--- config.mk ---
export PLATFORM = asap7
export DESIGN_NAME = pad_bus_ctrl_flat
export DESIGN_NICKNAME = d
export VERILOG_FILES = /design/src/rtl/pad_bus_ctrl_pkg.sv /design/src/rtl/pad_bus_if.sv /design/src/rtl/pad_bus_ctrl_in_filter.sv /design/src/rtl/pad_bus_ctrl.sv /design/src/flat_wrapper.sv
export SDC_FILE = /design/constraint.sdc
export NUM_CORES = 1
export LEC_CHECK = 0
export BUFFER_PORTS_ARGS = -buffer_cell BUFx2_ASAP7_75t_R
export CAP_MARGIN = 10
export CORE_MARGIN = 1
export CORE_UTILIZATION = 53
export CORNER = BC
export DETAILED_ROUTE_END_ITERATION = 8
export HOLD_SLACK_MARGIN = 3.0
export PLACE_DENSITY = 0.86
export SKIP_LAST_GASP = 1
export SLEW_MARGIN = 20
export SYNTH_ARGS = -nofsm -noshare
export SYNTH_HDL_FRONTEND = slang
export SYNTH_HIERARCHICAL = 1
export SYNTH_MINIMUM_KEEP_SIZE = 0
export SYNTH_SLANG_ARGS = --single-unit
--- constraint.sdc ---
# times in ps, capacitances in fF
create_clock -name clk -period 235 [get_ports clk]
set_input_delay 23.5 -clock clk [delete_from_list [all_inputs] [get_ports clk]]
set_output_delay 23.5 -clock clk [all_outputs]
set_load 1 [all_outputs]
--- src/rtl/pad_bus_ctrl_pkg.sv ---
// pad_bus_ctrl_pkg: shared state encoding, counter sizing and parameter checks for the pad bus controller.
package pad_bus_ctrl_pkg;
    typedef enum logic [1:0] {RX, TURN_OUT, DRIVE, TURN_IN} state_t;
    function automatic int cnt_w(input int n);
        return (n > 1) ? $clog2(n) : 1;
    endfunction
    function automatic bit params_ok(input int turn, input int hold, input int filter);
        return turn >= 1 && hold >= 1 && filter >= 1;
    endfunction
endpackage

--- src/rtl/pad_bus_if.sv ---
// pad_bus_if: core handshake plus pad A/EN/Y pins of the bidirectional pad bus.
interface pad_bus_if #(parameter int WIDTH = 8);
    logic [WIDTH-1:0] tx_data;
    logic             tx_valid;
    logic             tx_ready;
    logic [WIDTH-1:0] rx_data;
    logic             rx_valid;
    logic             dir_out;
    logic [WIDTH-1:0] pad_a;
    logic [WIDTH-1:0] pad_en;
    logic [WIDTH-1:0] pad_y;
    modport slave (input tx_data, tx_valid, pad_y, output tx_ready, rx_data, rx_valid, dir_out, pad_a, pad_en);
    modport master (output tx_data, tx_valid, pad_y, input tx_ready, rx_data, rx_valid, dir_out, pad_a, pad_en);
endinterface

--- src/rtl/pad_bus_ctrl_in_filter.sv ---
// pad_in_filter: synchronises pad Y and accepts a new word only after it has been stable for FILTER+1 samples.
module pad_in_filter
    import pad_bus_ctrl_pkg::*;
#(
    parameter int WIDTH  = 8,
    parameter int FILTER = 3
) (
    input  logic             clk,
    input  logic             rst,
    input  logic             en,
    input  logic [WIDTH-1:0] pad_y,
    output logic [WIDTH-1:0] rx_data,
    output logic             rx_valid
);
    localparam int FW = cnt_w(FILTER);
    logic [WIDTH-1:0] s1, s2, cand;
    logic [FW-1:0]    flt_cnt;
    // While disabled cand tracks s2, so the bus's own echo never builds up a count.
    always_ff @(posedge clk or posedge rst) begin
        if (rst) begin
            s1       <= '0;
            s2       <= '0;
            cand     <= '0;
            flt_cnt  <= '0;
            rx_data  <= '0;
            rx_valid <= 1'b0;
        end else begin
            s1       <= pad_y;
            s2       <= s1;
            rx_valid <= 1'b0;
            if (!en || s2 != cand) begin
                cand    <= s2;
                flt_cnt <= '0;
            end else if (cand != rx_data) begin
                if (flt_cnt == FW'(FILTER - 1)) begin
                    rx_data  <= cand;
                    rx_valid <= 1'b1;
                    flt_cnt  <= '0;
                end else begin
                    flt_cnt <= flt_cnt + FW'(1);
                end
            end
        end
    end
endmodule

--- src/rtl/pad_bus_ctrl.sv ---
// pad_bus_ctrl: owns pad bus direction with turnaround dead cycles, drives outbound words, filters inbound words.
module pad_bus_ctrl
    import pad_bus_ctrl_pkg::*;
#(
    parameter int WIDTH  = 8,
    parameter int TURN   = 2,
    parameter int HOLD   = 1,
    parameter int FILTER = 3
) (
    input logic     clk,
    input logic     rst,
    pad_bus_if.slave bus
);
    localparam int TW = cnt_w(TURN);
    localparam int HW = cnt_w(HOLD);
    if (!params_ok(TURN, HOLD, FILTER)) begin : g_bad_params
        $error("pad_bus_ctrl: TURN, HOLD and FILTER must all be >= 1");
    end
    state_t           state, state_n;
    logic [TW-1:0]    turn_cnt, turn_n;
    logic [HW-1:0]    hold_cnt, hold_n;
    logic [WIDTH-1:0] pad_a_q, pa_n, en_q;
    logic             dir_q, ready;
    assign ready      = !rst && (state == RX || (state == DRIVE && hold_cnt == '0));
    assign bus.tx_ready = ready;
    assign bus.pad_a    = pad_a_q;
    assign bus.pad_en   = en_q;
    assign bus.dir_out  = dir_q;
    always_comb begin
        state_n = state;
        turn_n  = turn_cnt;
        hold_n  = hold_cnt;
        pa_n    = pad_a_q;
        case (state)
            RX: if (bus.tx_valid && ready) begin
                pa_n    = bus.tx_data;
                turn_n  = TW'(TURN - 1);
                state_n = TURN_OUT;
            end
            TURN_OUT: if (turn_cnt == '0) begin
                hold_n  = HW'(HOLD - 1);
                state_n = DRIVE;
            end else begin
                turn_n = turn_cnt - TW'(1);
            end
            DRIVE: if (hold_cnt != '0) begin
                hold_n = hold_cnt - HW'(1);
            end else if (bus.tx_valid) begin
                pa_n   = bus.tx_data;
                hold_n = HW'(HOLD - 1);
            end else begin
                turn_n  = TW'(TURN - 1);
                state_n = TURN_IN;
            end
            TURN_IN: if (turn_cnt == '0) state_n = RX;
                     else turn_n = turn_cnt - TW'(1);
            default: state_n = RX;
        endcase
    end
    // Enable and direction are registered from next state so the pads see glitch-free levels.
    always_ff @(posedge clk or posedge rst) begin
        if (rst) begin
            state    <= RX;
            turn_cnt <= '0;
            hold_cnt <= '0;
            pad_a_q  <= '0;
            en_q     <= '1;
            dir_q    <= 1'b0;
        end else begin
            state    <= state_n;
            turn_cnt <= turn_n;
            hold_cnt <= hold_n;
            pad_a_q  <= pa_n;
            en_q     <= {WIDTH{state_n != DRIVE}};
            dir_q    <= state_n == TURN_OUT || state_n == DRIVE;
        end
    end
    pad_in_filter #(.WIDTH(WIDTH), .FILTER(FILTER)) u_in_filter (
        .clk      (clk),
        .rst      (rst),
        .en       (state == RX),
        .pad_y    (bus.pad_y),
        .rx_data  (bus.rx_data),
        .rx_valid (bus.rx_valid)
    );
endmodule

--- src/flat_wrapper.sv ---
// flat-port wrapper written by rule: the top's interface ports become plain ports
module pad_bus_ctrl_flat import pad_bus_ctrl_pkg::*;
#(
    parameter int WIDTH  = 8,
    parameter int TURN   = 2,
    parameter int HOLD   = 1,
    parameter int FILTER = 3
)
  (clk, rst, bus_tx_data, bus_tx_valid, bus_pad_y, bus_tx_ready, bus_rx_data, bus_rx_valid, bus_dir_out, bus_pad_a, bus_pad_en);
  pad_bus_if #(.WIDTH(WIDTH)) bus_i ();
  input logic clk;
  input logic rst;
  input wire logic [$bits(bus_i.tx_data)-1:0] bus_tx_data;
  input wire logic [$bits(bus_i.tx_valid)-1:0] bus_tx_valid;
  input wire logic [$bits(bus_i.pad_y)-1:0] bus_pad_y;
  output wire logic [$bits(bus_i.tx_ready)-1:0] bus_tx_ready;
  output wire logic [$bits(bus_i.rx_data)-1:0] bus_rx_data;
  output wire logic [$bits(bus_i.rx_valid)-1:0] bus_rx_valid;
  output wire logic [$bits(bus_i.dir_out)-1:0] bus_dir_out;
  output wire logic [$bits(bus_i.pad_a)-1:0] bus_pad_a;
  output wire logic [$bits(bus_i.pad_en)-1:0] bus_pad_en;
  assign bus_i.tx_data = bus_tx_data;
  assign bus_i.tx_valid = bus_tx_valid;
  assign bus_i.pad_y = bus_pad_y;
  assign bus_tx_ready = bus_i.tx_ready;
  assign bus_rx_data = bus_i.rx_data;
  assign bus_rx_valid = bus_i.rx_valid;
  assign bus_dir_out = bus_i.dir_out;
  assign bus_pad_a = bus_i.pad_a;
  assign bus_pad_en = bus_i.pad_en;
  pad_bus_ctrl #(.WIDTH(WIDTH), .TURN(TURN), .HOLD(HOLD), .FILTER(FILTER)) u_core (.clk(clk), .rst(rst), .bus(bus_i));
endmodule
==> metrics list, run 1 <==
* M3 capacity usage during global routing: between 10% and 20%
- Setup TNS: 0 ps
- Summed over all instances, the cell type with the most area after synthesis is DFFASRHQNx1.
* Final RePlAce weighted congestion: between 0.5 and 0.6
- The repair_antennas step left the layout with diodes totalling 0.
- Synthesis inferred between 40 and 50 register bits.
- Yosys warning total: 34
- In this run the static leakage power is ~0.018 uW.
- At the pin with the least slew margin, the transition time is around 100 ps.
* All-Layer GR Usage: around 6.7%
* Status: finished clean
- Most used DFF post-synth: DFFASRHQNx1
- Total vias in the final route: roughly 1900
* Multi-input logic area: about 9.6 um^2
- Max clock buf depth: 2
- TritonCTS built the clock tree.
- Max-cap viol count: 0
* Crit path launch type: flip-flop
* Most frequent cells in the layout: 76 x BUFx2, 48 x DFFASRHQNx1, 48 x TIEHIx1
* H-Tree Depth: 2
* FF-to-FF setup slack: slightly above 40 ps
- Post-synth design cell area: approximately 31 um^2
- For this run, global-route usage on M2 was measured as roughly 13%.
- Die extent in x: 9.627 um
* Total of endpoints with negative setup slack in the final report: 0
- The number of pins with negative max-slew slack in the final report was 0.
- Number of sinks driven by the clock tree: 48
- Final Critical Period: just under 200 ps
* Amount of wire on M3 after detailed routing: between 200 and 300 um
- Busiest metal layer after global routing: M3
* Worst hold slack after final layout: slightly above 7 ps
* Number of remaining DRC errors: 0
- Synthesis produced a netlist whose cell count is 185.
- Final-layout fill cell count: 286
- Clock tree synthesis selected as its root buffer the cell BUFx2.
* DR iter-0 viols: 36
- In this run the core area contains 27 standard-cell rows.
- Buffers inserted during post-CTS setup optimization: 0
- Dividing the detail-routed via count by the number of cells gives ~5.4.
* Number of global-route vias before repair: between 1500 and 2000
- Yosys top cell area share: between 50% and 60%
- For this run, global-route usage on M4 was measured as between 2 and 2.5%.
* Area overhead of the layout relative to synthesis: 27.99%
- Counting flops with an async set or reset pin after synthesis yields a share of 100.0%.
- IO Port Bufs: 45
* Worst Path Required: between 200 and 300 ps
- Final Hold Fails: 0
* Starting utilization of the core area: a little under three fifths
- In this run the tightest slew margin relative to its limit is between 60% and 70%.
* Kind of critical path: flip-flop to flip-flop
- Overall die area: a little over 90 um^2
- Core ar.: about 55 um^2
* RSZ-0062 raised after global routing: false
* Wl on M2: between 150 and 200 um
- PwrDens: approximately 20000 mW/mm^2
- Wire segments on M4 add up to around 38 um in the final route.
- STA classifies the critical path endpoint as a flip-flop.
- Proportion of layout cells with a drive suffix above 1: a little over two fifths
* Clk slew on worst S/H paths: between 30 and 40 ps
- Clock latency on the worst-skew pair: between 40 and 50 ps
- Across the whole layout, storage elements account for around 18 um^2.
- Setup slack closes at about 40 ps.
- The clock arrives with 4.138 ps of skew.
- Worst min path class: primary input to flip-flop
- After layout, the worst path uses about 83% of the clock period.
- Detailed placement ended at an HPWL of 363.7 um.
- Achievable frequency: 5138 MHz
- Clock buffer count from CTS: 5
* Largest net degree at the start of global routing: 21
- Synthesis instantiated 23 different standard cells from the library.
- Post-route non-filler standard cell count: 356
* # nets final: 320
- Util after Layout: approximately 70%
* Cell total after placement: between 300 and 400
- Number of top-level design ports: 46
- Detailed Routing Iterations Pass 1: 2
- Avg Inst Size Synth: 0.1667 um^2
* Final global-route overflow total: 0
- Along the worst path, the maximum fanout reaches 8.
* Final ANT Viol Nets: 0
- At the worst endpoint, the arrival time is 230 ps.
- Leaving out fill and tap cells, the most frequent cell in the layout is BUFx2.
- After detailed routing, the average wire length per cell comes to between 1 and 1.5 um.
- OpenSTA, run right after detailed placement, puts the worst setup slack at 46.07 ps.
- The first global-routing pass estimated ~770 um of wire.
- Biggest area contributors in the synthesized netlist: DFFASRHQNx1 59%, XNOR2x2 8.8%, OA21x2 6.0%
- Post-Route WL: ~480 um
- In this run the vertical extent of the chip is around 9.6 um.
- Part of the Yosys area used for sequential elements: 59.01%
- Worst supply voltage drop on vdd: between 5 and 6 mV
-- final timing paths --
| check | startpoint | to | cells past startpoint |
|---|---|---|---|
| setup / recovery | u_core/u_in_filter/cand[5]$_DFFE_PP0P_ | u_core/u_in_filter/rx_data[6]$_DFFE_PP0P_ | 5 |
| hold / removal | bus_tx_data[4] | u_core/bus.pad_a[4]$_DFFE_PP0P_ | 3 |
| setup reg to reg | u_core/u_in_filter/cand[5]$_DFFE_PP0P_ | u_core/u_in_filter/rx_data[6]$_DFFE_PP0P_ | 5 |
| hold reg to reg | u_core/u_in_filter/s1[7]$_DFF_PP0_ | u_core/u_in_filter/s2[7]$_DFF_PP0_ | 1 |
| max in group asynchronous | rst | u_core/u_in_filter/rx_valid$_DFF_PP0_ | 5 |
| min in group asynchronous | rst | u_core/bus.pad_a[4]$_DFFE_PP0P_ | 4 |
-- worst max-delay path, cell delays in order (launching register included) --
cell and delay, ps:
DFFASRHQNx1 56, XNOR2x2 26, AND4x1 27, AND3x1 19
AND4x1 49, AOI21x1 12
-- cells in the mapped netlist (all sizes together), types with 3 or more instances --
library cell,instances
OR2,3
BUF,12
XNOR2,17
NAND2,4
AO21,3
INV,40
AOI21,11
OR3,8
AND3,4
AND2,5
OA21,18
DFFASRHQN,48
AND4,4
-- sequential cells by signal, summed over array words and instances (netlist names) --
register	cells
u_core/state	2
u_core/u_in_filter/rx_data	8
u_core/bus.pad_a	8
u_core/bus.pad_en	1
u_core/u_in_filter/flt_cnt	2
u_core/bus.dir_out	1
u_core/u_in_filter/s2	8
u_core/u_in_filter/cand	8
u_core/turn_cnt	1
u_core/u_in_filter/rx_valid	1
u_core/u_in_filter/s1	8
-- area by class of cell --
type / instances / share of cell area [%]
clock inverters: 2 / 0.4064
flip-flops and latches: 48 / 46.10
multi-input cells: 83 / 24.23
repair buffers: 75 / 14.00
inverters: 40 / 4.433
well taps: 54 / 3.990
tie cells: 48 / 5.320
clock buffers: 6 / 1.515
-- through the flow --
stage	area (um^2)	total power, uW
final	39.47	793.9
after global routing	39.47	817.9
after CTS	39.40	796.2
after detailed placement	36.81	629.8
after global placement	36.81	624.8
after floorplan	32.85	572.5
-- power by group --
group          leakage, uW  switching, uW  internal [uW]
Combinational       0.0121            136            158
Clock             0.000560           99.3           63.5
Sequential         0.00552           23.7            313
-- per-layer routing --
layer  vias to the layer above  part of all wire, %
M1                         740                    -
M2                        1036                   33
M3                         104                   54
M4                          38                  8.0
M5                           0                  5.5
M6                           0                    0
M7                           -                    0
-- cell families (layout without fill, tap and decap cells) --
logic type	count (synthesis)	in the layout	share of synthesized area [%]
buffers and inverters	52	123	9.693
AO/OA/AOI/OAI	34	34	11.77
AND/OR/NAND/NOR	32	32	10.40
other	2	48	0.2837
flip-flops	48	48	59.01
XOR/XNOR	17	17	8.842
-- timing repair --
| action | 4_1_cts | 5_1_grt |
|---|---|---|
| hold buffers | 25 | 1 |
| endpoints found under the setup margin | 0 | 0 |
| gates resized for setup | 0 | 0 |
| endpoints found under the hold margin | 22 | 7 |
Power figures use the tool's default switching activity.
==> inputs of run 2 (changes only) <==
- clock period: 235 -> 180 ps (I/O delays scaled with it)
==> metrics list, run 2 (synthesis gave the netlist of run 1 again) <==
* RSZ-0062 raised after global routing: true
- Dividing total power by cell area gives a power density of 25350 mW/mm^2.
* Clk slew on worst S/H paths: between 30 and 40 ps
- In the final layout, the multi-input gates occupy between 9 and 10 um^2.
- The tree is rooted in a BUFx2.
- Slew Limit Fails: 0
- Footprint of the flip-flops and latches: around 18 um^2
- In this run the standard cell core region covers 55.11 um^2.
* Post-route non-filler standard cell count: about 380
- Post-Place Setup Slack: between 0.9 and 1 ps
- Proportion of layout cells with a drive suffix above 1: between 40% and 50%
- The floorplan step defined a die boundary enclosing slightly above 90 um^2.
- Max clock buf depth: 2
* Final Hold Fails: 0
- Wire length of the first global-routing pass: between 800 and 900 um
- Summed over all nets, wire length on M4 after detailed routing comes to about 45 um.
- Total vias in the final route: approximately 2000
- Static power due to leakage: roughly 0.02 uW
- Post-Route WL: 526 um
* Antenna cells: 0
* Critical path capture point type: flip-flop
- Clock latency on the worst-skew pair: 40 ps
- The library cells used most frequently in the layout, excluding fill and tap cells, are 86 x BUFx2, 48 x DFFASRHQNx1, 48 x TIEHIx1.
- Height of the die: ~9.6 um
* Achievable frequency: 5539 MHz
- Worst Path Required: approximately 220 ps
* Detailed Routing Iterations Pass 1: 4
- For the finished layout, the period the worst path requires is about 180 ps.
* Worst min path class: primary input to flip-flop
- For this run, the total global-route usage over all layers was measured as 7.629%.
- In the final routing, the length of wire on M2 measures around 160 um.
- Final ANT Viol Nets: 0
- Final global-route overflow total: 0
- # nets final: approximately 340
* Number of sinks driven by the clock tree: 48
* Amount of wire on M3 after detailed routing: 292 um
* Worst Setup Slack, final: -0.5484 ps
* Count of standard-cell rows: 27
- Across the run, the number of max-cap violations was 0.
- The run finished, with violations left.
* Kind of critical path: flip-flop to flip-flop
- Post-detailed-placement half-perimeter wirelength: approximately 370 um
* Largest net degree at the start of global routing: 36
- Number of remaining DRC errors: 0
* Starting utilization of the core area: roughly 56%
- Input and output buffers added on the ports amount to between 40 and 50.
- Cell total after placement: about 330
- Die extent in x: 9.627 um
* Crit path launch type: flip-flop
- Clock skew on the completed layout was measured at ~3.9 ps.
- The checks that failed: setup timing.
- Arr. time, crit path: around 220 ps
- Least-Margin Pin Slew: slightly above 80 ps
- The worst-case IR drop observed on VDD is slightly below 7 mV.
- For this design the top-level I/O count stands at 46.
- H-Tree Depth: 2
- After the first detailed-routing iteration, the DRC count stood at 26.
* Worst hold slack after final layout: between 9 and 10 ps
* Most common library cell in the layout ignoring fill and taps: BUFx2
- The via count of the first global-routing pass is 2056.
* CP Max Fanout: 6
- CTS tree: built
- Via-to-Cell Ratio: ~5.4
- Clock buffer count from CTS: 5
- At the end of routability-driven placement, the weighted congestion stood at 0.5498.
- The worst pin sits at a relative slew slack of roughly 74%.
* Total of endpoints with negative setup slack in the final report: 4
- Area overhead of the layout relative to synthesis: 33.71%
- Final-layout fill cell count: 263
- Of the available clock period, the critical path in the final layout requires 100.3%.
- Wirelength per Cell: about 1.4 um
[run 2: cell types whose count changed in the layout (fill, tap and decap cells not counted), sizes merged]
cell,delta
BUF,+22
INV,-1
[run 2: what timing repair did]
| action | in CTS | in global routing |
|---|---|---|
| hold endpoints to repair | 25 | 1 |
| hold buffers | 34 | 1 |
| pin swaps | 3 | 2 |
| setup endpoints to repair | 8 | 10 |
| gates cloned | 0 | 0 |
| gates resized for setup | 1 | 0 |
| setup buffers | 3 | 0 |
[run 2: metrics by stage]
step	utilization [%]	power [uW]	area [um^2]	TNS, ps
6_report	74.81	1045	41.23	-1.461
5_1_grt	74.81	1079	41.23	-44.04
2_1_floorplan	-	747.4	32.85	0
3_5_place_dp	68.33	822.8	37.66	0
4_1_cts	74.68	1043	41.16	-1.422
3_3_place_gp	68.33	816.7	37.66	0
[run 2: area by class of cell]
type | instances | share of cell area (%)
clock buffers | 7 | 1.627
clock inverters | 1 | 0.1768
inverters | 40 | 4.243
multi-input cells | 83 | 23.23
flip-flops and latches | 48 | 44.13
well taps | 54 | 3.819
tie cells | 48 | 5.092
repair buffers | 96 | 17.68
[run 2: metal layers]
layer | part of all wire, % | GRT usage (%)
M7 | 0 | 0
M5 | 5.7 | 2.744
M4 | 8.6 | 2.492
M6 | 0 | 0
M3 | 56 | 17.48
M2 | 30 | 14.33
[run 2: worst paths after layout]
kind,start,slack (ps),endpoint,depth (start not counted)
min reg2reg,u_core/u_in_filter/s1[6]$_DFF_PP0_,29,u_core/u_in_filter/s2[6]$_DFF_PP0_,1
max,u_core/u_in_filter/cand[7]$_DFFE_PP0P_,-0.5,u_core/u_in_filter/rx_data[3]$_DFFE_PP0P_,6
max reg2reg,u_core/u_in_filter/cand[7]$_DFFE_PP0P_,-0.5,u_core/u_in_filter/rx_data[3]$_DFFE_PP0P_,6
min,bus_pad_y[2],9,u_core/u_in_filter/s1[2]$_DFF_PP0_,4
max in group asynchronous,rst,124,u_core/bus.pad_a[6]$_DFFE_PP0P_,5
min in group asynchronous,rst,10,u_core/bus.dir_out$_DFF_PP0_,4
[run 2: power breakdown]
part           internal (uW)  leakage (uW)  switching (uW)  total (uW)
logic                    212        0.0139             183         396
clock network           85.9      0.000538             123         209
registers                409       0.00552            31.8         441
total                    707        0.0200             338        1050
[run 2: worst max-delay path, stage by stage (launching register included)]
cell and delay, ps:
DFFASRHQNx1 55, XNOR2x2 25, AND4x1 26, AND3x1 19, AND4x1 27, BUFx6f 18
AOI21x1 7
==> inputs of run 3 (changes only) <==
- ABC_AREA: unset -> 1
- PLACE_DENSITY: 0.86 -> 0.85
==> metrics list, run 3 <==
- No sink is reached through more buffers than the 2 on the longest clock path.
- Worst stage delay on the critical path: about 56 ps
- By instance count, the leading cell after synthesis is INVx1.
* Status: complete, but fails checks
- Finished Cell Area: around 47 um^2
- The total area inside the core boundary comes to ~63 um^2.
- Across all setup checks in the final design, the least slack found is -0.9337 ps.
- Cell with the largest stage delay on the worst path: DFFASRHQNx1
- Dividing the final minimum period by the clock period gives 100.5%.
- The share of the Yosys chip area taken by registers is between 50 and 60%.
- After clock tree synthesis, the clock-pin slew on the worst setup and hold paths is between 30 and 40 ps.
* Number of remaining DRC errors: 0
- Most used DFF post-synth: DFFASRHQNx1
- Across every metal layer, demand over resource in global routing totals between 7 and 8%.
* Worst hold slack after final layout: about 6.4 ps
- RSZ-0062 raised after global routing: true
- The multi-input combinational cells in the finished layout cover a total of between 10 and 15 um^2.
- Final Hold Fails: 0
- Static power due to leakage: 0.02271 uW
- Worst min path class: primary input to async pin
* Height of the die: between 10 and 15 um
* Critical path capture point type: flip-flop
* PwrDens: ~24000 mW/mm^2
- The cell area that synthesis handed to floorplanning was around 35 um^2.
- Clock buffer count from CTS: 5
- The tool flagged a number of max-cap violations equal to 0.
* Number of sinks driven by the clock tree: 48
- In this run the tool buffered the top-level ports with 45 buffer cells.
- By startpoint and endpoint, the worst setup path is classified as flip-flop to flip-flop.
- Failing checks: setup timing
- CP most frequent cell: NOR2x1
- Synth unique cells: 26
- Root Driver: BUFx2
- Post-detailed-placement half-perimeter wirelength: approximately 430 um
* Biggest area contributors in the synthesized netlist: DFFASRHQNx1 51%, NOR2x1 7.9%, INVx1 6.7%
- In this run the core area contains 29 standard-cell rows.
* Overall die area: between 100 and 150 um^2
- Arr. time, crit path: 213 ps
* Wirelength per Cell: about 1.3 um
- Summed over all layers, the routed wires come to approximately 580 um.
* Critical path cell sequence: XNOR2x2 -> NAND2x1 -> NOR2x1 -> NAND3x2 -> BUFx3 -> NOR3x1 -> NOR2x1
* Share of synthesized flip-flops with an asynchronous set or reset: 100.0%
* CP bufs+invs: 1
* Worst supply voltage drop on vdd: approximately 8.3 mV
- STA classifies the critical path startpoint as a flip-flop.
* Least-Margin Pin Slew: around 82 ps
- # nets final: roughly 400
- After synthesis, the largest area contributor takes up between 50% and 60% of total cell area.
- Summed over all failing endpoints, the final setup total negative slack is -1.910 ps.
- Measured against its own limit, the worst slew margin works out to 74.40%.
* Final Critical Period: 180.9 ps
- Largest net degree at the start of global routing: 36
- Die extent in x: slightly above 10 um
* Wire length of the first global-routing pass: 953 um
- The via count of the first global-routing pass was 2276.
- Once detail routing completed, the nets flagged for antenna violations numbered 0.
* Total power: around 1100 uW
- H-Tree Depth: 2
* Number of register bits inferred by synthesis: 48
* Cells after Synth: about 230
- Yosys warning total: 34
- CTS tree: built
* Final RePlAce weighted congestion: about 0.56
* Detailed Routing Iterations Pass 1: 2
* Area overhead of the layout relative to synthesis: 33.99%
- In this run, the number of DRC markers left after iteration 0 of detailed routing was 26.
- The kind of cell with the highest combined delay along the critical path is simple AND/OR/NAND/NOR gates.
- Along the worst path, the maximum fanout reaches 7.
- The number of antenna diodes in the final layout is 0.
- Timing analysis after detailed placement gives a worst setup slack of -1.235 ps.
* Proportion of layout cells with a drive suffix above 1: 38.12%
- Starting utilization of the core area: around 56%
- 46 I/O pins were placed.
* Most frequent cells in the layout: 92 x BUFx2, 54 x INVx1, 48 x DFFASRHQNx1, 48 x TIEHIx1, 31 x NOR2x1
- The critical path runs through a total of 7 cells.
- Dividing the detail-routed via count by the number of cells gives 5.136.
- Registers take 18.20 um^2.
- Final setup skew: around 4.3 ps
- Clock latency on the worst-skew pair: 42 ps
* Most common library cell in the layout ignoring fill and taps: BUFx2
- Final-layout fill cell count: approximately 330
- Total of endpoints with negative setup slack in the final report: 4
- The number of pins with negative max-slew slack in the final report is 0.
* Achievable frequency: roughly 5500 MHz
- Summed over all instances, the cell type with the most area after synthesis is DFFASRHQNx1.
- Summing over every cut layer, the via total after detailed routing is between 2000 and 2500.
- Avg Inst Size Synth: roughly 0.15 um^2
- Cell count of the worst reg-to-reg path: 7
- Worst Path Required: around 210 ps
* List of most frequent post-synthesis cells: 54 x INVx1, 48 x DFFASRHQNx1, 32 x NOR2x1
* Final global-route overflow total: 0
- DP Area: about 43 um^2
## run 3: stage by stage
| stage | instances | util, % |
|---|---|---|
| floorplan | 278 | - |
| global placement | 384 | 67.47 |
| detailed placement | 384 | 67.47 |
| CTS | 435 | 73.84 |
| global route | 441 | 74.85 |
| finish | 441 | 74.85 |
## run 3: logic make-up after synthesis
logic type | synth area share [%]
AOI/OAI and AO/OA | 9.712
xor gates and xnor gates | 9.177
buffers and inverters | 9.547
DFF | 51.36
other | 0.2469
and+or+nand+nor | 19.96
## run 3: cell type report
type	count	share of cell area, %
Multi-Input combinational cell	116	29.39
Inverter	56	5.283
Clock buffer	6	1.259
Tie cell	48	4.423
Sequential cell	48	38.33
Timing Repair Buffer	107	17.41
Clock inverter	2	0.3378
Tap cell	58	3.563
## run 3: where the power goes
part	internal, uW	leakage (uW)	switching [uW]	total [uW]
clock	83.1	0.000560	133	217
sequential	405	0.00546	49.3	454
combinational	226	0.0167	220	445
total	713	0.0227	402	1120
## run 3: worst paths after layout
check / start / endpoint / slack [ps]
max in group asynchronous: rst / u_core/bus.pad_en[0]$_DFF_PP1_ / 132
hold reg to reg: u_core/u_in_filter/s1[2]$_DFF_PP0_ / u_core/u_in_filter/s2[2]$_DFF_PP0_ / 31
setup reg to reg: u_core/u_in_filter/cand[2]$_DFFE_PP0P_ / u_core/u_in_filter/rx_data[1]$_DFFE_PP0P_ / -0.9
setup / recovery: u_core/u_in_filter/cand[2]$_DFFE_PP0P_ / u_core/u_in_filter/rx_data[1]$_DFFE_PP0P_ / -0.9
hold / removal: rst / u_core/bus.pad_a[4]$_DFFE_PP0P_ / 6
min in group clk: bus_pad_y[5] / u_core/u_in_filter/s1[5]$_DFF_PP0_ / 7
## run 3: what timing repair did
action                                  in CTS  in global routing
endpoints found under the setup margin       8                  9
hold buffers                                42                  0
setup buffers                                1                  6
hold endpoints to repair                    31                  0
pin swaps                                    1                  6
resized for setup                            1                  1
cloned                                       0                  0
## run 3: worst register-to-register path: cells and delay by family (launching register included)
family,cells,stage delay (ps)
buffers and inverters,1,20
xor gates and xnor gates,1,29
and+or+nand+nor,5,66
DFF,1,56
## run 3: routing by layer
metal	vias to the layer above	GRT usage, %	wire length, um
M7	-	0	0
M3	92	16.28	314
M1	923	-	-
M5	0	3.023	29
M6	0	0	0
M4	28	2.820	44
M2	1222	13.78	190
